This design was run with a modified .lib file in place of the original IHP SG13G2 PDK's. Gate delays, capacitances and power were changed (see the excerpt below), so these are not the results of the original IHP SG13G2. The PDK's .lef, .gds and wire RC files are unchanged.

===== config.mk =====
export PLATFORM = ihp-sg13g2
export DESIGN_NAME = cmd_arb
export DESIGN_NICKNAME = d
export VERILOG_FILES = /design/src/rtl/cmd_arb.sv
export SDC_FILE = /design/constraint.sdc
export NUM_CORES = 1
export LEC_CHECK = 0
export BUFFER_PORTS_ARGS = -buffer_cell sg13g2_buf_4
export CAP_MARGIN = 20
export CORE_AREA = 20 20 259 262
export CTS_CLUSTER_DIAMETER = 40
export DETAILED_ROUTE_END_ITERATION = 6
export DIE_AREA = 0 0 279 282
export LIB_FILES = /design/modified/sg13g2_stdcell_typ_1p20V_25C.lib
export PLACE_DENSITY = 0.74
export SLEW_MARGIN = 30
export SYNTH_ARGS = -nofsm -noshare
export SYNTH_HDL_FRONTEND = slang
export SYNTH_SLANG_ARGS = --single-unit

===== constraint.sdc =====
create_clock -name clk -period 1.85 [get_ports clk]
set_clock_uncertainty 0.15 [all_clocks]
set_input_delay 0.185 -clock clk [delete_from_list [all_inputs] [get_ports clk]]
set_output_delay 0.185 -clock clk [all_outputs]
set_load 0.02 [all_outputs]

===== src/rtl/cmd_arb.sv =====
// Two-channel round-robin command arbiter: 4 cores contend independently on channel 0 (instr) and channel 1 (data).
// Latency: request seen at edge t, registered command valid on cmd_out_n during cycle t+1 (ISSUE); at most one grant per 2 cycles.
// Backpressure: grants only from IDLE while bus_rdy_n=1; channel then holds off new grants until rsp_done_n (WAIT).
//
// Ports:
//   clk, rst               single clock, synchronous active-high reset
//   cmd_in_0/1             4 packed commands per channel, core k at [(k+1)*CMD_SIZE-1 : k*CMD_SIZE], MSB = valid
//   stall                  per-core request mask (bit k masks core k on both channels)
//   bus_rdy_0/1            bus side can accept a command (sampled in IDLE only)
//   rsp_done_0/1           response for the outstanding channel command completed
//   cmd_tkn                taken pulses, bit 2k+n for core k on channel n
//   cmd_out_0/1            registered granted command; MSB high only during ISSUE
//   owner_0/1              core ID of last/outstanding grant
//   busy                   bit n set while channel n is not IDLE

module cmd_arb #(
   parameter int CMD_SIZE = 80,
   parameter int NUM_REQ  = 4
) (
   input  logic                  clk,
   input  logic                  rst,
   input  logic [4*CMD_SIZE-1:0] cmd_in_0,
   input  logic [4*CMD_SIZE-1:0] cmd_in_1,
   input  logic [3:0]            stall,
   input  logic                  bus_rdy_0,
   input  logic                  bus_rdy_1,
   input  logic                  rsp_done_0,
   input  logic                  rsp_done_1,
   output logic [7:0]            cmd_tkn,
   output logic [CMD_SIZE-1:0]   cmd_out_0,
   output logic [CMD_SIZE-1:0]   cmd_out_1,
   output logic [1:0]            owner_0,
   output logic [1:0]            owner_1,
   output logic [1:0]            busy
);

   localparam logic [1:0] ST_IDLE  = 2'd0;
   localparam logic [1:0] ST_ISSUE = 2'd1;
   localparam logic [1:0] ST_WAIT  = 2'd2;

   // Channel-indexed views so both channels share one generate body.
   logic [1:0][4*CMD_SIZE-1:0] cmd_in_v;
   logic [1:0]                 bus_rdy_v;
   logic [1:0]                 rsp_done_v;
   logic [1:0][CMD_SIZE-1:0]   cmd_out_v;
   logic [1:0][1:0]            owner_v;
   logic [1:0][3:0]            tkn_v;

   assign cmd_in_v[0]   = cmd_in_0;
   assign cmd_in_v[1]   = cmd_in_1;
   assign bus_rdy_v     = {bus_rdy_1, bus_rdy_0};
   assign rsp_done_v    = {rsp_done_1, rsp_done_0};
   assign cmd_out_0     = cmd_out_v[0];
   assign cmd_out_1     = cmd_out_v[1];
   assign owner_0       = owner_v[0];
   assign owner_1       = owner_v[1];

   // Interleave per-channel one-hot grants into bit 2k+n.
   assign cmd_tkn = {tkn_v[1][3], tkn_v[0][3], tkn_v[1][2], tkn_v[0][2],
                     tkn_v[1][1], tkn_v[0][1], tkn_v[1][0], tkn_v[0][0]};

   for (genvar n = 0; n < 2; n++) begin : g_ch
      logic [1:0]          state_q, state_d;
      logic [1:0]          ptr_q, ptr_d;
      logic [1:0]          owner_q, owner_d;
      logic [CMD_SIZE-1:0] cmd_q, cmd_d;
      logic [3:0]          elig;
      logic [1:0]          win;
      logic                win_vld;

      // Requesters beyond NUM_REQ are never eligible even if their inputs float.
      always_comb begin
         for (int k = 0; k < 4; k++) begin
            elig[k] = (k < NUM_REQ) && cmd_in_v[n][k*CMD_SIZE + CMD_SIZE - 1] && !stall[k];
         end
      end

      // Scan from the far end back to ptr so the entry closest to ptr overwrites last
      // and wins; the 2-bit add wraps 3->0 naturally.
      always_comb begin
         win     = ptr_q;
         win_vld = 1'b0;
         for (int i = 3; i >= 0; i--) begin
            if (elig[ptr_q + 2'(i)]) begin
               win     = ptr_q + 2'(i);
               win_vld = 1'b1;
            end
         end
      end

      always_comb begin
         state_d = state_q;
         ptr_d   = ptr_q;
         owner_d = owner_q;
         cmd_d   = cmd_q;
         case (state_q)
            ST_IDLE: begin
               if (bus_rdy_v[n] && win_vld) begin
                  state_d = ST_ISSUE;
                  cmd_d   = cmd_in_v[n][win*CMD_SIZE +: CMD_SIZE];
                  owner_d = win;
                  ptr_d   = win + 2'd1;
               end
            end
            ST_ISSUE: begin
               // Payload is kept for debug visibility; only the valid bit drops.
               cmd_d[CMD_SIZE-1] = 1'b0;
               state_d = rsp_done_v[n] ? ST_IDLE : ST_WAIT;
            end
            ST_WAIT: begin
               if (rsp_done_v[n]) state_d = ST_IDLE;
            end
            default: state_d = ST_IDLE;
         endcase
      end

      always_ff @(posedge clk) begin
         if (rst) begin
            state_q <= ST_IDLE;
            ptr_q   <= 2'd0;
            owner_q <= 2'd0;
            cmd_q   <= '0;
         end else begin
            state_q <= state_d;
            ptr_q   <= ptr_d;
            owner_q <= owner_d;
            cmd_q   <= cmd_d;
         end
      end

      assign cmd_out_v[n] = cmd_q;
      assign owner_v[n]   = owner_q;
      assign busy[n]      = (state_q != ST_IDLE);
      assign tkn_v[n]     = (state_q == ST_ISSUE) ? (4'b0001 << owner_q) : 4'b0000;
   end

endmodule

===== ihp-sg13g2_excerpts/config.mk =====
# Excerpt of ihp-sg13g2/config.mk
# A value set with ?= is a default, which the design's own settings replace.
export DONT_USE_CELLS += \
sg13g2_lgcp_1 \
sg13g2_sighold \
sg13g2_slgcp_1 \
sg13g2_dfrbp_2
export CORE_MARGIN ?= 17.5
export PLACE_DENSITY ?= 0.65
export MIN_ROUTING_LAYER    ?= Metal2
export MAX_ROUTING_LAYER    ?= Metal5

===== ihp-sg13g2_excerpts/tech.lef =====
# Excerpt of ihp-sg13g2/lef/sg13g2_tech.lef
LAYER Metal1
  TYPE ROUTING ;
  DIRECTION HORIZONTAL ;
  PITCH 0.42 ;
  WIDTH 0.16 ;
END Metal1
LAYER Metal2
  TYPE ROUTING ;
  DIRECTION VERTICAL ;
  PITCH 0.48 ;
  WIDTH 0.20 ;
END Metal2
LAYER Metal3
  TYPE ROUTING ;
  DIRECTION HORIZONTAL ;
  PITCH 0.42 ;
  WIDTH 0.20 ;
END Metal3
LAYER Metal4
  TYPE ROUTING ;
  DIRECTION VERTICAL ;
  PITCH 0.48 ;
  WIDTH 0.20 ;
END Metal4
LAYER Metal5
  TYPE ROUTING ;
  DIRECTION HORIZONTAL ;
  PITCH 0.42 ;
  WIDTH 0.20 ;
END Metal5
# Excerpt of ihp-sg13g2/lef/sg13g2_stdcell.lef
SITE CoreSite
  CLASS CORE ;
  SIZE 0.48 BY 3.78 ;
END CoreSite

===== ihp-sg13g2_excerpts/setRC.tcl =====
# Excerpt of ihp-sg13g2/setRC.tcl
# Resistance in kohm and capacitance in pF, per um of wire. Final timing uses extracted values instead.
set_layer_rc -layer Metal2 -resistance 2.53519E-03 -capacitance 1.69121E-04
set_layer_rc -layer Metal3 -resistance 1.54329E-03 -capacitance 1.82832E-04
set_layer_rc -layer Metal4 -resistance 6.31424E-04 -capacitance 1.66454E-04
set_layer_rc -layer Metal5 -resistance 6.84051E-04 -capacitance 8.57431E-05
set_wire_rc -signal -resistance 2.07259E-03 -capacitance 1.73072E-04
set_wire_rc -clock -resistance 2.48603E-03 -capacitance 1.44812E-04

===== ihp-sg13g2_excerpts/modified/cells.lib =====
/* Modified .lib (not the original IHP SG13G2 values) */
/* Excerpt of the modified library that the flow read. Cells: for some kinds of gate, the type with
   the most total area after synthesis of the first run. It also covers part of the worst setup path
   after synthesis of the first run. Some of that path's arcs have their delay table, with only the
   index points near the path's slews and loads. Of an arc's conditions, only those that set its
   delay on the path are kept. Further tables are examples, with their first few index points only.
   Everything else is left out. */
/* /design/modified/sg13g2_stdcell_typ_1p20V_25C.lib (modified) */
library (sg13g2_stdcell_typ_1p20V_25C) {
  delay_model : table_lookup;
  capacitive_load_unit (1,pf);
  leakage_power_unit : "1pW";
  time_unit : "1ns";
  voltage_unit : "1V";
  input_threshold_pct_fall : 50;
  input_threshold_pct_rise : 50;
  nom_voltage : 1.2;
  output_threshold_pct_fall : 50;
  output_threshold_pct_rise : 50;
  slew_lower_threshold_pct_fall : 20;
  slew_lower_threshold_pct_rise : 20;
  slew_upper_threshold_pct_fall : 80;
  slew_upper_threshold_pct_rise : 80;
  power_lut_template (POWER_7x7ds1) {
    variable_1 : input_transition_time;
    variable_2 : total_output_net_capacitance;
  }
  lu_table_template (TIMING_DELAY_7x7ds1) {
    variable_1 : input_net_transition;
    variable_2 : total_output_net_capacitance;
  }
  power_lut_template (passive_POWER_7x1ds1) {
    variable_1 : input_transition_time;
  }
  cell (sg13g2_a22oi_1) {
    area : 10.8486;
    cell_leakage_power : 140.254;
    pin (Y) {
      direction : "output";
      function : "!((A1*A2)+(B1*B2))";
      timing () {
        related_pin : "B1";
        timing_sense : negative_unate;
        timing_type : combinational;
        when : "(A1 * !A2)";
        cell_rise (TIMING_DELAY_7x7ds1) {
          index_1 ("0.0186, 0.0966");
          index_2 ("0.001, 0.0234");
          values ( \
            "0.0433293, 0.143857", \
            "0.0665711, 0.171173" \
          );
        }
      }
    }
    pin (A1) {
      direction : "input";
      capacitance : 0.00425195;
      rise_capacitance : 0.00422038;
      fall_capacitance : 0.00428351;
    }
    pin (A2) {
      direction : "input";
      capacitance : 0.0042411;
      rise_capacitance : 0.00431147;
      fall_capacitance : 0.00417073;
    }
    pin (B1) {
      direction : "input";
      capacitance : 0.00416188;
      rise_capacitance : 0.00434982;
      fall_capacitance : 0.00397396;
    }
    pin (B2) {
      direction : "input";
      capacitance : 0.00413108;
      rise_capacitance : 0.00421794;
      fall_capacitance : 0.00404424;
    }
  }
  cell (sg13g2_and3_1) {
    area : 12.7008;
    cell_leakage_power : 177.461;
    pin (X) {
      direction : "output";
      function : "(A*B*C)";
      timing () {
        related_pin : "A";
        timing_sense : positive_unate;
        timing_type : combinational;
        cell_rise (TIMING_DELAY_7x7ds1) {
          index_1 ("0.0186, 0.0966");
          index_2 ("0.001, 0.0234, 0.039");
          values ( \
            "0.0773143, 0.142337, 0.180145", \
            "0.104662, 0.170123, 0.208179" \
          );
        }
      }
    }
    pin (A) {
      direction : "input";
      capacitance : 0.00299215;
      rise_capacitance : 0.00298375;
      fall_capacitance : 0.00300054;
    }
    pin (B) {
      direction : "input";
      capacitance : 0.002967;
      rise_capacitance : 0.00301671;
      fall_capacitance : 0.0029173;
    }
    pin (C) {
      direction : "input";
      capacitance : 0.00297653;
      rise_capacitance : 0.0030404;
      fall_capacitance : 0.00291265;
    }
  }
  cell (sg13g2_buf_16) {
    area : 45.36;
    pin (X) {
      direction : "output";
      function : "A";
      timing () {
        related_pin : "A";
        timing_sense : positive_unate;
        timing_type : combinational;
        cell_fall (TIMING_DELAY_7x7ds1) {
          index_1 ("0.174, 0.3294, 0.6408");
          index_2 ("0.001, 0.3744");
          values ( \
            "0.107282, 0.167286", \
            "0.137868, 0.202036", \
            "0.179728, 0.251817" \
          );
        }
      }
    }
    pin (A) {
      direction : "input";
      capacitance : 0.0185844;
      rise_capacitance : 0.018896;
      fall_capacitance : 0.0182728;
    }
  }
  cell (sg13g2_buf_8) {
    area : 23.5872;
    cell_leakage_power : 810.447;
    pin (X) {
      direction : "output";
      function : "A";
      timing () {
        related_pin : "A";
        timing_sense : positive_unate;
        timing_type : combinational;
        cell_fall (TIMING_DELAY_7x7ds1) {
          index_1 ("0.0186, 0.0966");
          index_2 ("0.001, 0.1872");
          values ( \
            "0.0542151, 0.110582", \
            "0.0861703, 0.143578" \
          );
        }
      }
    }
    pin (A) {
      direction : "input";
      capacitance : 0.0093367;
      rise_capacitance : 0.00949265;
      fall_capacitance : 0.00918076;
    }
  }
  cell (sg13g2_dfrbpq_1) {
    area : 48.9888;
    cell_leakage_power : 806.615;
    pin (Q) {
      direction : "output";
      function : "IQ";
      timing () {
        related_pin : "CLK";
        timing_sense : non_unate;
        timing_type : rising_edge;
        cell_rise (TIMING_DELAY_7x7ds1) {
          index_1 ("0.0186, 0.0966");
          index_2 ("0.001, 0.0234");
          values ( \
            "0.121923, 0.172814", \
            "0.151229, 0.202568" \
          );
        }
      }
    }
    pin (CLK) {
      direction : "input";
      capacitance : 0.00337901;
      rise_capacitance : 0.00362261;
      fall_capacitance : 0.00309481;
      internal_power () {
        rise_power (passive_POWER_7x1ds1) {
          index_1 ("0.0186, 0.0966");
          values ( \
            "0.0108259, 0.0104473" \
          );
        }
      }
    }
    pin (D) {
      direction : "input";
      capacitance : 0.00173194;
      rise_capacitance : 0.00171963;
      fall_capacitance : 0.00174426;
    }
    pin (RESET_B) {
      direction : "input";
      capacitance : 0.00620573;
      rise_capacitance : 0.00621784;
      fall_capacitance : 0.00619562;
    }
    ff (IQ,IQN) {
      clear : "RESET_B'";
      clocked_on : "CLK";
      next_state : "D";
    }
  }
  cell (sg13g2_inv_1) {
    area : 5.4432;
    cell_leakage_power : 75.6038;
    pin (Y) {
      direction : "output";
      function : "!(A)";
      timing () {
        related_pin : "A";
        timing_sense : negative_unate;
        timing_type : combinational;
        cell_rise (TIMING_DELAY_7x7ds1) {
          index_1 ("0.0186, 0.0966");
          index_2 ("0.001, 0.0234, 0.039");
          values ( \
            "0.0238551, 0.0984804, 0.148639", \
            "0.0462067, 0.14776, 0.199917" \
          );
        }
      }
    }
    pin (A) {
      direction : "input";
      capacitance : 0.00338359;
      rise_capacitance : 0.00344466;
      fall_capacitance : 0.00332254;
    }
  }
  cell (sg13g2_mux2_1) {
    area : 18.144;
    cell_leakage_power : 285.753;
    pin (X) {
      direction : "output";
      function : "(!S*A0)+(S*A1)";
      timing () {
        related_pin : "S";
        timing_sense : positive_unate;
        timing_type : combinational;
        when : "(!A0 * A1)";
        cell_fall (TIMING_DELAY_7x7ds1) {
          index_1 ("0.0186, 0.0966");
          index_2 ("0.001, 0.0234, 0.039");
          values ( \
            "0.0790086, 0.127095, 0.153436", \
            "0.101266, 0.149519, 0.17613" \
          );
        }
      }
      internal_power () {
        related_pin : "S";
        rise_power (POWER_7x7ds1) {
          index_1 ("0.0186, 0.0966");
          index_2 ("0.001, 0.0234");
          values ( \
            "0.00916754, 0.00955194", \
            "0.00907528, 0.0094402" \
          );
        }
      }
    }
    pin (A0) {
      direction : "input";
      capacitance : 0.00414302;
      rise_capacitance : 0.00420628;
      fall_capacitance : 0.00407974;
    }
    pin (A1) {
      direction : "input";
      capacitance : 0.00429807;
      rise_capacitance : 0.00436108;
      fall_capacitance : 0.00423506;
    }
    pin (S) {
      direction : "input";
      capacitance : 0.00752496;
      rise_capacitance : 0.00759392;
      fall_capacitance : 0.007456;
    }
  }
  cell (sg13g2_nand2_1) {
    area : 7.2576;
    cell_leakage_power : 145.43;
    pin (Y) {
      direction : "output";
      function : "!(A*B)";
      internal_power () {
        related_pin : "B";
        rise_power (POWER_7x7ds1) {
          index_1 ("0.0186, 0.0966");
          index_2 ("0.001, 0.0234, 0.039");
          values ( \
            "0.00191815, 0.00206323, 0.00203896", \
            "0.00176814, 0.00192937, 0.00193448" \
          );
        }
      }
    }
    pin (A) {
      direction : "input";
      capacitance : 0.00430004;
      rise_capacitance : 0.00436218;
      fall_capacitance : 0.00423789;
    }
    pin (B) {
      direction : "input";
      capacitance : 0.0044374;
      rise_capacitance : 0.00461308;
      fall_capacitance : 0.0042617;
    }
  }
  cell (sg13g2_nand3b_1) {
    area : 12.7008;
    pin (Y) {
      direction : "output";
      function : "!(!A_N*B*C)";
      timing () {
        related_pin : "C";
        timing_sense : negative_unate;
        timing_type : combinational;
        cell_fall (TIMING_DELAY_7x7ds1) {
          index_1 ("0.0186, 0.0966, 0.174");
          index_2 ("0.001, 0.0234, 0.039");
          values ( \
            "0.0771004, 0.251278, 0.370593", \
            "0.109084, 0.290497, 0.410452", \
            "0.13047, 0.323876, 0.445393" \
          );
        }
      }
    }
    pin (A_N) {
      direction : "input";
      capacitance : 0.00331161;
      rise_capacitance : 0.00335625;
      fall_capacitance : 0.00326696;
    }
    pin (B) {
      direction : "input";
      capacitance : 0.0044299;
      rise_capacitance : 0.0045874;
      fall_capacitance : 0.0042724;
    }
    pin (C) {
      direction : "input";
      capacitance : 0.00445486;
      rise_capacitance : 0.00463561;
      fall_capacitance : 0.00427411;
    }
  }
  cell (sg13g2_nor2b_1) {
    area : 9.072;
    cell_leakage_power : 261.819;
    pin (Y) {
      direction : "output";
      function : "!(A+!B_N)";
      timing () {
        related_pin : "A";
        timing_sense : negative_unate;
        timing_type : combinational;
        cell_rise (TIMING_DELAY_7x7ds1) {
          index_1 ("0.0186, 0.0966");
          index_2 ("0.001, 0.0234");
          values ( \
            "0.0346156, 0.164726", \
            "0.057089, 0.199293" \
          );
        }
      }
    }
    pin (A) {
      direction : "input";
      capacitance : 0.00295271;
      rise_capacitance : 0.00302735;
      fall_capacitance : 0.00287808;
    }
    pin (B_N) {
      direction : "input";
      capacitance : 0.00228859;
      rise_capacitance : 0.00231909;
      fall_capacitance : 0.0022581;
    }
  }
  cell (sg13g2_o21ai_1) {
    area : 9.072;
    cell_leakage_power : 198.825;
    pin (Y) {
      direction : "output";
      function : "!((A1+A2)*B1)";
      timing () {
        related_pin : "A1";
        timing_sense : negative_unate;
        timing_type : combinational;
        cell_rise (TIMING_DELAY_7x7ds1) {
          index_1 ("0.0186, 0.0966, 0.174");
          index_2 ("0.001, 0.0234");
          values ( \
            "0.0929097, 0.310842", \
            "0.132534, 0.355884", \
            "0.158299, 0.394433" \
          );
        }
      }
    }
    pin (A1) {
      direction : "input";
      capacitance : 0.00340527;
      rise_capacitance : 0.00349882;
      fall_capacitance : 0.00331171;
    }
    pin (A2) {
      direction : "input";
      capacitance : 0.00337401;
      rise_capacitance : 0.00356282;
      fall_capacitance : 0.0031852;
    }
    pin (B1) {
      direction : "input";
      capacitance : 0.00324173;
      rise_capacitance : 0.00333262;
      fall_capacitance : 0.00315084;
    }
  }
  cell (sg13g2_tiehi) {
    area : 7.2576;
    cell_leakage_power : 80.1312;
    pin (L_HI) {
      direction : "output";
      function : "1";
    }
  }
  cell (sg13g2_xnor2_1) {
    area : 14.5152;
    cell_leakage_power : 416.801;
    pin (Y) {
      direction : "output";
      function : "!(A^B)";
      timing () {
        related_pin : "A";
        timing_sense : non_unate;
        timing_type : combinational;
        cell_rise (TIMING_DELAY_7x7ds1) {
          index_1 ("0.0186, 0.0966");
          index_2 ("0.001, 0.0234, 0.039");
          values ( \
            "0.0505884, 0.173366, 0.257003", \
            "0.0762022, 0.203282, 0.287257" \
          );
        }
      }
    }
    pin (A) {
      direction : "input";
      capacitance : 0.00832025;
      rise_capacitance : 0.00836937;
      fall_capacitance : 0.00827113;
    }
    pin (B) {
      direction : "input";
      capacitance : 0.0075307;
      rise_capacitance : 0.00756222;
      fall_capacitance : 0.00749917;
    }
  }
}

(results with the modified .lib)
* Use of the excerpt's cells after synthesis of the first run
Cells by type:
- dfrbpq_1 | count 172, area of all instances 8426.1 um2
- mux2_1 | count 280, area of all instances 5080.3 um2
- nand2_1 | count 305, area of all instances 2213.6 um2
- a22oi_1 | count 142, area of all instances 1540.5 um2
- buf_8 | count 36, area of all instances 849.1 um2
- and3_1 | count 24, area of all instances 304.8 um2
- o21ai_1 | count 24, area of all instances 217.7 um2
- inv_1 | count 28, area of all instances 152.4 um2
- buf_16 | count 2, area of all instances 90.7 um2
- nor2b_1 | count 9, area of all instances 81.6 um2
- xnor2_1 | count 3, area of all instances 43.5 um2
- nand3b_1 | count 3, area of all instances 38.1 um2
- tiehi | count 1, area of all instances 7.3 um2
- other types (19) | count 214, area of all instances 2197.2 um2
- total | count 1243, area of all instances 21243.1 um2

* Worst setup path after synthesis of the first run, arc by arc
Ideal clock, no wire load.
Start of the path: path type in2reg, input arrival 0.1850 ns
Arc by arc:
- nand2b_2 | arc A_N to Y, edges fall to fall, input slew 0.0000 ns, fanout 5, load 0.0200 pF, arc delay 0.1513 ns
- nand3_1 | arc B to Y, edges fall to rise, input slew 0.0933 ns, fanout 1, load 0.0046 pF, arc delay 0.0879 ns
- nand3b_1 | arc C to Y, edges rise to fall, input slew 0.0642 ns, fanout 1, load 0.0183 pF, arc delay 0.2334 ns
- buf_16 | arc A to X, edges fall to fall, input slew 0.2246 ns, fanout 8, load 0.0319 pF, arc delay 0.1223 ns
- buf_8 | arc A to X, edges fall to fall, input slew 0.0264 ns, fanout 10, load 0.0812 pF, arc delay 0.0817 ns
- buf_8 | arc A to X, edges fall to fall, input slew 0.0393 ns, fanout 10, load 0.0746 pF, arc delay 0.0851 ns
- mux2_1 | arc S to X, edges fall to fall, input slew 0.0375 ns, fanout 1, load 0.0040 pF, arc delay 0.0908 ns
- a22oi_1 | arc B1 to Y, edges fall to rise, input slew 0.0274 ns, fanout 1, load 0.0046 pF, arc delay 0.0622 ns
- nand2_1 | arc B to Y, edges rise to fall, input slew 0.0606 ns, fanout 1, load 0.0017 pF, arc delay 0.0661 ns
End of the path: data arrival time 1.1658 ns, data required time 1.6035 ns, path slack 0.4377 ns

(results with the modified .lib)
==> impl_metrics.env, run 1 <==
export IMPL_result_of_the_run="finished, violations left"
export IMPL_failing_checks="max-fanout violations, negative setup slack"
export IMPL_globalRouteTotalUtil_pct=18.09
export IMPL_power_sequential_fraction_pct=39.6
export IMPL_irDropWorstVdd_mv=10.06
export IMPL_antenna_left=0
export IMPL_crit_path_end_kind="flip-flop"
export IMPL_rows=63
export IMPL_finalWirelength_mm=118.0
export IMPL_cts_buffer_depth=3
export IMPL_clock_tree_htree_level_count=5
export IMPL_first_pass_grt_wire_length_mm=155.6
export IMPL_synthMuxAreaShare_pct=23.92
export IMPL_timing_max_cap_violations=0
export IMPL_finish_net_count=3483
export IMPL_synth_warning_count=1
export IMPL_fp_coreArea_um2=56810
export IMPL_hpwl_mm=78.78
export IMPL_grt_use_metal3_pct=25.14
export IMPL_clk_root_buffer_cell="buf_8"
export IMPL_final_max_slew_viol_count=0
export IMPL_clock_latency_ns=0.32
export IMPL_dp_slack_ns=0.007820
export IMPL_route_detailed_wl_per_inst_um=41.49
export IMPL_synth_cell_type_count=32
export IMPL_via_cell_ratio=6.205
export IMPL_layout_setup_ws_ns=-0.01329
export IMPL_gr_usage_metal2_pct=45.89
export IMPL_type_of_the_tightest_min_delay_check="input port to flip-flop"
export IMPL_cts_inserted_buffers=49
export IMPL_well_tap_count=0
export IMPL_pwr_density_cell_nw_per_um2=324.9
export IMPL_grt_max_degree=17
export IMPL_synth_compound_area_share_pct=9.934
export IMPL_place_congestion=0.6683
export IMPL_layout_common_cells="buf_4, dlygate4sd3_1, nand2_1, mux2_1, tiehi"
export IMPL_p_int_mw=10.48
export IMPL_path_max_fanout=8
export IMPL_share_clk_of_total_power_pct=26.7
export IMPL_clock_sinks=172
export IMPL_share_comb_of_total_power_pct=33.7
export IMPL_detail_route_iter0_violations=1803
export IMPL_num_io_pins=824
export IMPL_criticalPathCategory="flip-flop to flip-flop"
export IMPL_num_vias=17640
export IMPL_io_buffer_count=823
export IMPL_die_ht_um=282
export IMPL_grt_use_metal4_pct=3.703
export IMPL_grt_setup_unrepaired="yes"
export IMPL_min_period_over_period_pct=100.7
export IMPL_design_die_area_um2=78680
export IMPL_residual_drc_count=0
export IMPL_synth_seq_cells=172
export IMPL_dominant_cells_by_area_after_synthesis="dfrbpq_1, mux2_1, nand2_1, a22oi_1, buf_8"
export IMPL_dominant_combinational_cell_family_by_area_after_synthesis="multiplexers"
export IMPL_layout_commonest_cell="buf_4"
export IMPL_max_clock_freq_mhz=536.7
export IMPL_setup_viol=2
export IMPL_basic_gate_share_of_the_synthesized_area_counting_and_or_nand_and_nor_cells_pct=17.47
export IMPL_antenna_cells=0
export IMPL_area_share_of_the_leading_cell_type_in_the_synthesized_netlist_pct=39.67
export IMPL_critical_path_required_ns=1.92
export IMPL_grt_busiest_layer="Metal2"
export IMPL_slew_limit_headroom_pct=87.90
export IMPL_worstMarginPinSlew_ns=0.3033
export IMPL_yosysTopAreaCell="dfrbpq_1"
export IMPL_synth_area_per_cell_um2=17.09
export IMPL_synthCells=1243
export IMPL_yosysSeqAreaShare_pct=39.67
export IMPL_clk_pin_slew_ns=0.03
export IMPL_cts_tree="built"
export IMPL_drt_pass1_iterations=4
export IMPL_area_growth_synth_to_final_pct=107.9
export IMPL_crit_arrival_ns=1.93
export IMPL_netlist_area_um2=21250
export IMPL_grt_pass1_vias=17080
export IMPL_area_after_dpl_um2=34480
export IMPL_worstSetupStartpointType="flip-flop"
export IMPL_timing_final_hold_violations=0
export IMPL_power_switching_mw=3.875
export IMPL_final_cell_area_um2=44180
export IMPL_synth_xor_xnor_area_share_pct=0.2733
export IMPL_leakagePower_nw=1836
export IMPL_grt_remaining_overflow=0
export IMPL_layout_drive_gt1_share_pct=35.17
export IMPL_floorplan_die_width_um=279
export IMPL_grt_antenna_before_repair=0
export IMPL_drv_fanout=1
export IMPL_initial_core_util_pct=37.40
export IMPL_sw_frac_of_total_pct=27.00
export IMPL_layout_filler_cells=1939
export IMPL_finalCriticalPeriod_ns=1.863
==> routing by layer <==
metal / part of all wire (%) / wire length [um]
Metal3: 39 / 46030
Metal5: 0.11 / 133
Metal2: 49 / 57220
Metal4: 12 / 14580
==> state kept, by name, indices dropped and copies added, names as in the netlist <==
register,cells
cmd_out_0,80
cmd_out_1,80
g_ch.ptr_q,4
g_ch.state_q,4
owner_0,2
owner_1,2
==> cell type report <==
cell class | count | area [um^2] | share of cell area (%)
clock buffers | 49 | 1504 | 3.405
clock inverters | 12 | 65.32 | 0.1479
inverters | 30 | 170.6 | 0.3861
multi-input cells | 929 | 11020 | 24.95
flip-flops and latches | 172 | 8432 | 19.09
tie cells | 172 | 1248 | 2.826
repair buffers | 1479 | 21730 | 49.20
==> worst max-delay path, cell delays in order, from the launching register on <==
cell and delay [ns]:
dfrbpq_2 0.17, nand2b_1 0.14, a221oi_1 0.13, nand3b_1 0.18, buf_8 0.12, buf_8 0.08
buf_4 0.09, mux2_1 0.12, dlygate4sd3_1 0.34, a22oi_1 0.13, nand2_2 0.11
==> through the flow <==
| step | total power [mW] | hold WS (ns) | std cells | TNS, ns | util (%) |
|---|---|---|---|---|---|
| after floorplan | 7.660 | 0.08573 | 1414 | 0 | - |
| after global placement | 9.252 | 0.09101 | 2297 | 0 | 60.67 |
| after detailed placement | 9.303 | 0.1071 | 2299 | 0 | 60.70 |
| after CTS | 13.92 | -0.009987 | 2833 | 0 | 77.06 |
| after global routing | 14.71 | 0.001473 | 2843 | -0.5711 | 77.76 |
| final | 14.35 | 0.01118 | 2843 | -0.01556 | 77.76 |
==> power by group through the flow <==
stage / combinational (mW) / sequential [mW] / clock (mW)
finish: 4.83 / 5.69 / 3.83
floorplan: 1.82 / 5.84 / 0
global placement: 3.57 / 5.68 / 0
detailed placement: 3.60 / 5.70 / 0
global route: 5.01 / 5.71 / 4.00
CTS: 4.44 / 5.66 / 3.81
==> cells in the mapped netlist, drive strengths merged <==
cell	instances
nand2b	12
a21o	2
tiehi	1
o21ai	24
nand3b	3
nand3	6
a221oi	5
and3	24
and2	3
a21oi	28
dfrbpq	172
nor3	7
nand2	306
xor2	1
nor2b	9
nor2	14
buf	111
and4	1
xnor2	3
nand4	59
mux2	280
inv	30
a22oi	142
==> path summary, 6_finish.rpt <==
kind | startpoint | end | slack [ns] | cells after the start
worst min register to register | cmd_out_0[79]$_SDFFE_PP0P_ | cmd_out_0[79]$_SDFFE_PP0P_ | 0.11 | 2
worst max-delay path | g_ch[0].ptr_q[1]$_SDFFE_PP0P_ | cmd_out_0[63]$_SDFFE_PP0P_ | -0.01 | 10
worst min-delay path | cmd_in_1[150] | cmd_out_1[70]$_SDFFE_PP0P_ | 0.01 | 4
worst max register to register | g_ch[0].ptr_q[1]$_SDFFE_PP0P_ | cmd_out_0[63]$_SDFFE_PP0P_ | -0.01 | 10
==> logic make-up after synthesis <==
kind of cell | Yosys count
other | 1
AOI/OAI and AO/OA | 201
xor gates and xnor gates | 4
buffers and inverters | 141
muxes | 280
DFF | 172
and+or+nand+nor | 444
==> repair_timing <==
action,4_1_cts,5_1_grt
setup buffers,0,10
hold endpoints to repair,148,1
endpoints found under the setup margin,0,85
hold buffers,473,2
gates resized for setup,0,65
No activity file was read; power rests on OpenSTA's default activity.
==> inputs of run 2 (changes only) <==
--- a/config.mk
+++ b/config.mk
@@ -5,14 +5,15 @@
 export SDC_FILE = /design/constraint.sdc
 export NUM_CORES = 1
 export LEC_CHECK = 0
-export BUFFER_PORTS_ARGS = -buffer_cell sg13g2_buf_4
 export CAP_MARGIN = 20
 export CORE_AREA = 20 20 259 262
 export CTS_CLUSTER_DIAMETER = 40
 export DETAILED_ROUTE_END_ITERATION = 6
 export DIE_AREA = 0 0 279 282
+export DONT_BUFFER_PORTS = 1
 export LIB_FILES = /design/modified/sg13g2_stdcell_typ_1p20V_25C.lib
-export PLACE_DENSITY = 0.74
+export PLACE_DENSITY = 0.57
+export SKIP_LAST_GASP = 1
 export SLEW_MARGIN = 30
 export SYNTH_ARGS = -nofsm -noshare
 export SYNTH_HDL_FRONTEND = slang
==> constraint.sdc (replaced) <==
create_clock -name clk -period 1.85 [get_ports clk]
set_clock_uncertainty 0.15 [all_clocks]
set_input_delay 0.2775 -clock clk [delete_from_list [all_inputs] [get_ports clk]]
set_output_delay 0.2775 -clock clk [all_outputs]
set_load 0.02 [all_outputs]
(results with the modified .lib)
==> run 2 against run 1 <==
The run ends with max-fanout violations unresolved. Clock power decreased by 2%. Worst hold slack gained 0.0060 ns. Register-to-register slack better by 0.09 ns. Design area decreased by 30%. Setup slack improved by 0.091 ns. Utilization decreased by 23 points. Flip-flop and latch count unchanged. Sequential share of layout area rose by 8.0 points. Total power fell by 12%. Critical path depth increased by 3. Critical path type unchanged. Critical endpoint is now cmd_out_0[4]$_SDFFE_PP0P_. Largest cell class is now multi-input combinational cells.
==> impl_metrics.env, run 2 (synthesis gave the netlist of run 1 again) <==
export IMPL_die_ht_um=282
export IMPL_first_pass_grt_wire_length_mm=110.7
export IMPL_layout_common_cells="dlygate4sd3_1, nand2_1, mux2_1, tiehi, dfrbpq_1"
export IMPL_worstMarginPinSlew_ns=0.3347
export IMPL_crit_path_start="g_ch[0].ptr_q[1]$_SDFFE_PP0P_"
export IMPL_route_detailed_wl_per_inst_um=42.82
export IMPL_clock_tree_htree_level_count=5
export IMPL_clk_root_buffer_cell="buf_8"
export IMPL_well_tap_count=0
export IMPL_globalRouteTotalUtil_pct=12.88
export IMPL_num_vias=12730
export IMPL_criticalPathCategory="flip-flop to flip-flop"
export IMPL_max_clock_freq_mhz=564.1
export IMPL_antenna_left=0
export IMPL_crit_path_end_kind="flip-flop"
export IMPL_clk_pin_slew_ns=0.03
export IMPL_design_die_area_um2=78680
export IMPL_hpwl_mm=61.76
export IMPL_timing_max_cap_violations=0
export IMPL_place_congestion=0.6915
export IMPL_worstSetupStartpointType="flip-flop"
export IMPL_result_of_the_run="finished, violations left"
export IMPL_layout_commonest_cell="dlygate4sd3_1"
export IMPL_clock_sinks=172
export IMPL_residual_drc_count=0
export IMPL_num_io_pins=824
export IMPL_grt_setup_unrepaired="yes"
export IMPL_clock_latency_ns=0.33
export IMPL_type_of_the_tightest_min_delay_check="input port to flip-flop"
export IMPL_io_buffer_count=0
export IMPL_finish_net_count=2587
export IMPL_layout_filler_cells=2888
export IMPL_via_cell_ratio=6.536
export IMPL_slew_limit_headroom_pct=86.65
export IMPL_detail_route_iter0_violations=1393
export IMPL_crit_arrival_ns=1.85
export IMPL_final_max_slew_viol_count=0
export IMPL_cts_inserted_buffers=49
export IMPL_crit_reg2reg_launch="g_ch[0].ptr_q[1]$_SDFFE_PP0P_"
export IMPL_final_setup_tns_ns=0
export IMPL_area_growth_synth_to_final_pct=46.21
export IMPL_pwr_density_cell_nw_per_um2=408.7
export IMPL_drt_metal2_wl_mm=41.53
export IMPL_initial_core_util_pct=37.40
export IMPL_route_metal4_wl_mm=6.157
export IMPL_rows=63
export IMPL_layout_drive_gt1_share_pct=8.988
export IMPL_irDropWorstVdd_mv=12.43
export IMPL_finalCriticalPeriod_ns=1.773
export IMPL_holdCritStartpoint="cmd_in_1[281]"
export IMPL_grt_remaining_overflow=0
export IMPL_drt_pass1_iterations=5
export IMPL_path_max_fanout=8
export IMPL_leakagePower_nw=2616
export IMPL_timing_final_hold_violations=0
export IMPL_dpl_cells=1519
export IMPL_layout_setup_ws_ns=0.07732
export IMPL_grt_max_degree=17
export IMPL_cts_tree="built"
export IMPL_antenna_cells=0
export IMPL_drv_fanout=1
export IMPL_cts_buffer_depth=3
export IMPL_failing_checks="max-fanout violations"
export IMPL_dp_slack_ns=-0.3262
export IMPL_grt_pass1_vias=12340
export IMPL_fin_worst_hold_slack_ns=0.01714
export IMPL_worst_case_register_to_register_setup_slack_ns=0.08
export IMPL_grt_antenna_before_repair=0
export IMPL_fin_util_pct=54.69
export IMPL_setup_viol=0
export IMPL_min_period_over_period_pct=95.82
export IMPL_final_cell_count_no_fill=1947
export IMPL_wl_metal3_mm=35.46
export IMPL_fp_coreArea_um2=56810
export IMPL_finalWirelength_mm=83.36
export IMPL_floorplan_die_width_um=279
export IMPL_critical_path_required_ns=1.93
-- run 2: cell types whose count changed in the layout (fill, tap and decap cells not counted), sizes merged --
cell,before,now
buf,1055,268
dlygate4sd2,4,0
dlygate4sd3,469,364
-- run 2: critical path, stage by stage (launching register included) --
cell and delay (ns):
dfrbpq_1 0.15, buf_4 0.08, nor2b_1 0.08, a22oi_1 0.06, nand3b_1 0.19, buf_8 0.12, buf_16 0.07, buf_16 0.07
buf_16 0.07, buf_16 0.07, mux2_1 0.09, dlygate4sd3_1 0.33, a22oi_1 0.07, nand2_1 0.07
-- run 2: cell type report --
cell class                      instances  area (um^2)  area share, %
Clock buffer                           49         1504          4.841
Clock inverter                         12        65.32         0.2102
Inverter                               30        170.6         0.5490
Multi-Input combinational cell        929        10980          35.34
Sequential cell                       172         8428          27.13
Tie cell                              172         1248          4.018
Timing Repair Buffer                  583         8671          27.91
-- run 2: metal layers --
metal / share of wire, % / global-route usage (%) / up-vias
Metal4: 7.4 / 1.109 / 17
Metal3: 43 / 19.69 / 782
Metal5: 0.26 / 0.1754 / -
Metal2: 50 / 31.76 / 6108
Metal1: - / - / 5819
-- run 2: power by group --
| group | switching [mW] | internal [mW] | total (mW) |
|---|---|---|---|
| Combinational | 1.34 | 1.61 | 2.95 |
| Sequential | 0.510 | 5.47 | 5.98 |
| Clock | 1.42 | 2.35 | 3.77 |
| Total | 3.27 | 9.42 | 12.7 |
-- run 2: path summary, 6_finish.rpt --
kind                                                   end  depth (start not counted)
worst max-delay path             cmd_out_0[4]$_SDFFE_PP0P_                         13
worst min-delay path            cmd_out_1[41]$_SDFFE_PP0P_                          3
worst max register to register   cmd_out_0[4]$_SDFFE_PP0P_                         13
worst min register to register  cmd_out_0[79]$_SDFFE_PP0P_                          2
-- run 2: repair_timing --
item / in CTS / in global routing
pin swaps: 1 / 10
hold endpoints to repair: 141 / 31
resized for setup: 5 / 22
endpoints found under the setup margin: 28 / 86
gates cloned: 0 / 0
hold buffers: 317 / 50
setup buffers: 2 / 1
-- run 2: metrics by stage --
stage	cell area [um^2]	power (mW)
3_5_place_dp	23420	8.289
3_3_place_gp	23410	8.259
2_1_floorplan	22490	7.660
5_1_grt	31070	13.12
6_report	31070	12.70
4_1_cts	30190	12.58
==> inputs of run 3 (changes only) <==
--- a/config.mk
+++ b/config.mk
@@ -6,13 +6,15 @@
 export NUM_CORES = 1
 export LEC_CHECK = 0
 export CAP_MARGIN = 20
-export CORE_AREA = 20 20 259 262
+export CORE_ASPECT_RATIO = 0.9
+export CORE_MARGIN = 20
+export CORE_UTILIZATION = 31
 export CTS_CLUSTER_DIAMETER = 40
 export DETAILED_ROUTE_END_ITERATION = 6
-export DIE_AREA = 0 0 279 282
 export DONT_BUFFER_PORTS = 1
+export GPL_ROUTABILITY_DRIVEN = 0
 export LIB_FILES = /design/modified/sg13g2_stdcell_typ_1p20V_25C.lib
-export PLACE_DENSITY = 0.57
+export PLACE_DENSITY = 0.5
 export SKIP_LAST_GASP = 1
 export SLEW_MARGIN = 30
 export SYNTH_ARGS = -nofsm -noshare
(results with the modified .lib)
==> run 3 against run 2 <==
The flow still finishes with violations (max-fanout violations). First-iteration DRC count shrank 11%. Register-to-register slack lost 0.06 ns. Sequential power is essentially flat. Non-clock buffer count increased by 135. Design area rose by 7.3%. Via count rose by 3.9%. Largest cell class unchanged.
==> impl_metrics.env, run 3 (synthesis gave the netlist of run 1 again) <==
export IMPL_io_buffer_count=0
export IMPL_cp_cell_instances="nand2b_1 -> a221oi_1 -> nand3b_1 -> buf_4 -> buf_4 -> buf_4 -> buf_4 -> buf_4 -> buf_8 -> mux2_1 -> a22oi_1 -> nand2_1"
export IMPL_clk_pin_slew_ns=0.03
export IMPL_finish_net_count=2722
export IMPL_cts_buffer_depth=3
export IMPL_via_cell_ratio=6.350
export IMPL_antenna_left=0
export IMPL_critical_path_top_delay_family="buffers and inverters"
export IMPL_die_ht_um=288.4
export IMPL_num_io_pins=824
export IMPL_cts_tree="built"
export IMPL_layout_common_cells="dlygate4sd3_1, nand2_1, mux2_1, tiehi, dfrbpq_1"
export IMPL_grt_remaining_overflow=0
export IMPL_crit_arrival_ns=1.89
export IMPL_p_int_mw=9.623
export IMPL_clock_tree_htree_level_count=5
export IMPL_design_die_area_um2=91120
export IMPL_type_of_the_tightest_min_delay_check="input port to flip-flop"
export IMPL_clk_root_buffer_cell="buf_8"
export IMPL_worstMarginPinSlew_ns=0.4233
export IMPL_criticalPathCategory="flip-flop to flip-flop"
export IMPL_power_switching_mw=3.324
export IMPL_critical_path_required_ns=1.92
export IMPL_failing_checks="max-fanout violations"
export IMPL_drv_fanout=1
export IMPL_floorplan_die_width_um=316.0
export IMPL_min_period_over_period_pct=98.85
export IMPL_area_growth_synth_to_final_pct=56.91
export IMPL_path_max_fanout=8
export IMPL_sw_frac_of_total_pct=25.67
export IMPL_layout_drive_gt1_share_pct=8.742
export IMPL_residual_drc_count=0
export IMPL_hpwl_mm=64.29
export IMPL_slew_limit_headroom_pct=83.12
export IMPL_share_clk_of_total_power_pct=29.1
export IMPL_share_comb_of_total_power_pct=24.7
export IMPL_grt_setup_unrepaired="yes"
export IMPL_globalRouteTotalUtil_pct=11.02
export IMPL_initial_core_util_pct=31.88
export IMPL_max_stage_delay_ns=0.17
export IMPL_antenna_cells=0
export IMPL_num_vias=13220
export IMPL_timing_final_hold_violations=0
export IMPL_fp_coreArea_um2=66650
export IMPL_crit_reg2reg_launch="g_ch[0].ptr_q[1]$_SDFFE_PP0P_"
export IMPL_layout_commonest_cell="dlygate4sd3_1"
export IMPL_clock_sinks=172
export IMPL_irDropWorstVdd_mv=10.80
export IMPL_final_max_slew_viol_count=0
export IMPL_grt_pass1_vias=12240
export IMPL_detail_route_iter0_violations=1235
export IMPL_first_pass_grt_wire_length_mm=109.6
export IMPL_timing_max_cap_violations=0
export IMPL_pwr_density_cell_nw_per_um2=388.4
export IMPL_critPathSlowestCell="nand3b_1"
export IMPL_critical_path_most_common_cell="buf_4"
export IMPL_grt_antenna_before_repair=1
export IMPL_finalCriticalPeriod_ns=1.829
export IMPL_layout_setup_ws_ns=0.02125
export IMPL_setup_viol=0
export IMPL_well_tap_count=0
export IMPL_fin_util_pct=50.02
export IMPL_power_sequential_fraction_pct=46.2
export IMPL_max_clock_freq_mhz=546.8
export IMPL_dp_slack_ns=-0.5783
export IMPL_crit_path_buffers_inverters=6
export IMPL_drt_pass1_iterations=4
export IMPL_result_of_the_run="finished, violations left"
export IMPL_clock_latency_ns=0.33
export IMPL_crit_path_start="g_ch[0].ptr_q[1]$_SDFFE_PP0P_"
export IMPL_leakagePower_nw=3314
export IMPL_crit_path_end_kind="flip-flop"
export IMPL_cts_inserted_buffers=49
export IMPL_finalWirelength_mm=87.28
export IMPL_worstSetupStartpointType="flip-flop"
export IMPL_grt_max_degree=17
export IMPL_route_detailed_wl_per_inst_um=41.92
export IMPL_holdCritStartpoint="cmd_in_1[207]"
export IMPL_rows=64
## run 3: changes by cell type in the layout (fill, tap and decap cells not counted), moves of 2 or more
cell,delta
buf_1,-14
buf_16,-3
buf_4,+4
buf_8,+3
dlygate4sd3_1,+146
mux2_1,-2
mux2_2,+2
## run 3: final timing paths
| path | endpoint | slack (ns) | depth (start not counted) |
|---|---|---|---|
| setup / recovery | cmd_out_0[77]$_SDFFE_PP0P_ | 0.02 | 12 |
| setup reg to reg | cmd_out_0[77]$_SDFFE_PP0P_ | 0.02 | 12 |
| hold reg to reg | g_ch[0].state_q[1]$_SDFFE_PP0P_ | 0.14 | 2 |
| hold / removal | cmd_out_1[47]$_SDFFE_PP0P_ | 0.02 | 3 |
## run 3: tightest hold or removal path, delay by kind of cell
family	cells	cell delay [ns]
multiplexers	1	0.08
AND/OR/NAND/NOR	2	0.11
## run 3: what timing repair did
item / CTS / global route
endpoints found under the hold margin: 162 / 99
setup endpoints to repair: 30 / 76
resized for setup: 17 / 23
pin swaps: 3 / 15
hold buffers: 315 / 197
setup buffers: 13 / 5
## run 3: through the flow
step	setup TNS (ns)	instances	power, mW	instance area (um^2)	hold slack (ns)
floorplan	0	1414	7.660	22490	0.1154
global placement	-12.14	1496	8.291	23240	0.1302
detailed placement	-13.50	1497	8.314	23250	0.1353
CTS	0	1886	12.66	30140	-0.04751
global route	-0.3773	2082	13.40	33340	-0.004458
finish	0	2082	12.95	33340	0.02478
## run 3: per-layer routing
layer	wire (um)	global-route usage [%]	share of wire, %	up-vias
Metal4	6115	0.7651	7.0	13
Metal1	-	-	-	6085
Metal2	43480	26.36	50	6367
Metal5	188	0.1473	0.22	-
Metal3	37500	17.63	43	756
## run 3: cell type report
class	count	area, um^2
tie cells	172	1248
inverters	30	172.4
multi-input cells	929	10990
fillers	3569	33310
clock buffers	49	1504
repair buffers	718	10940
flip-flops and latches	172	8428
clock inverters	12	65.32
## run 3: power groups by stage
stage               logic, mW  registers [mW]  clock network, mW
finish                   3.20            5.98               3.77
global route             3.38            6.02               4.00
CTS                      2.83            6.00               3.83
detailed placement       2.28            6.04                  0
global placement         2.26            6.04                  0
floorplan                1.82            5.84                  0
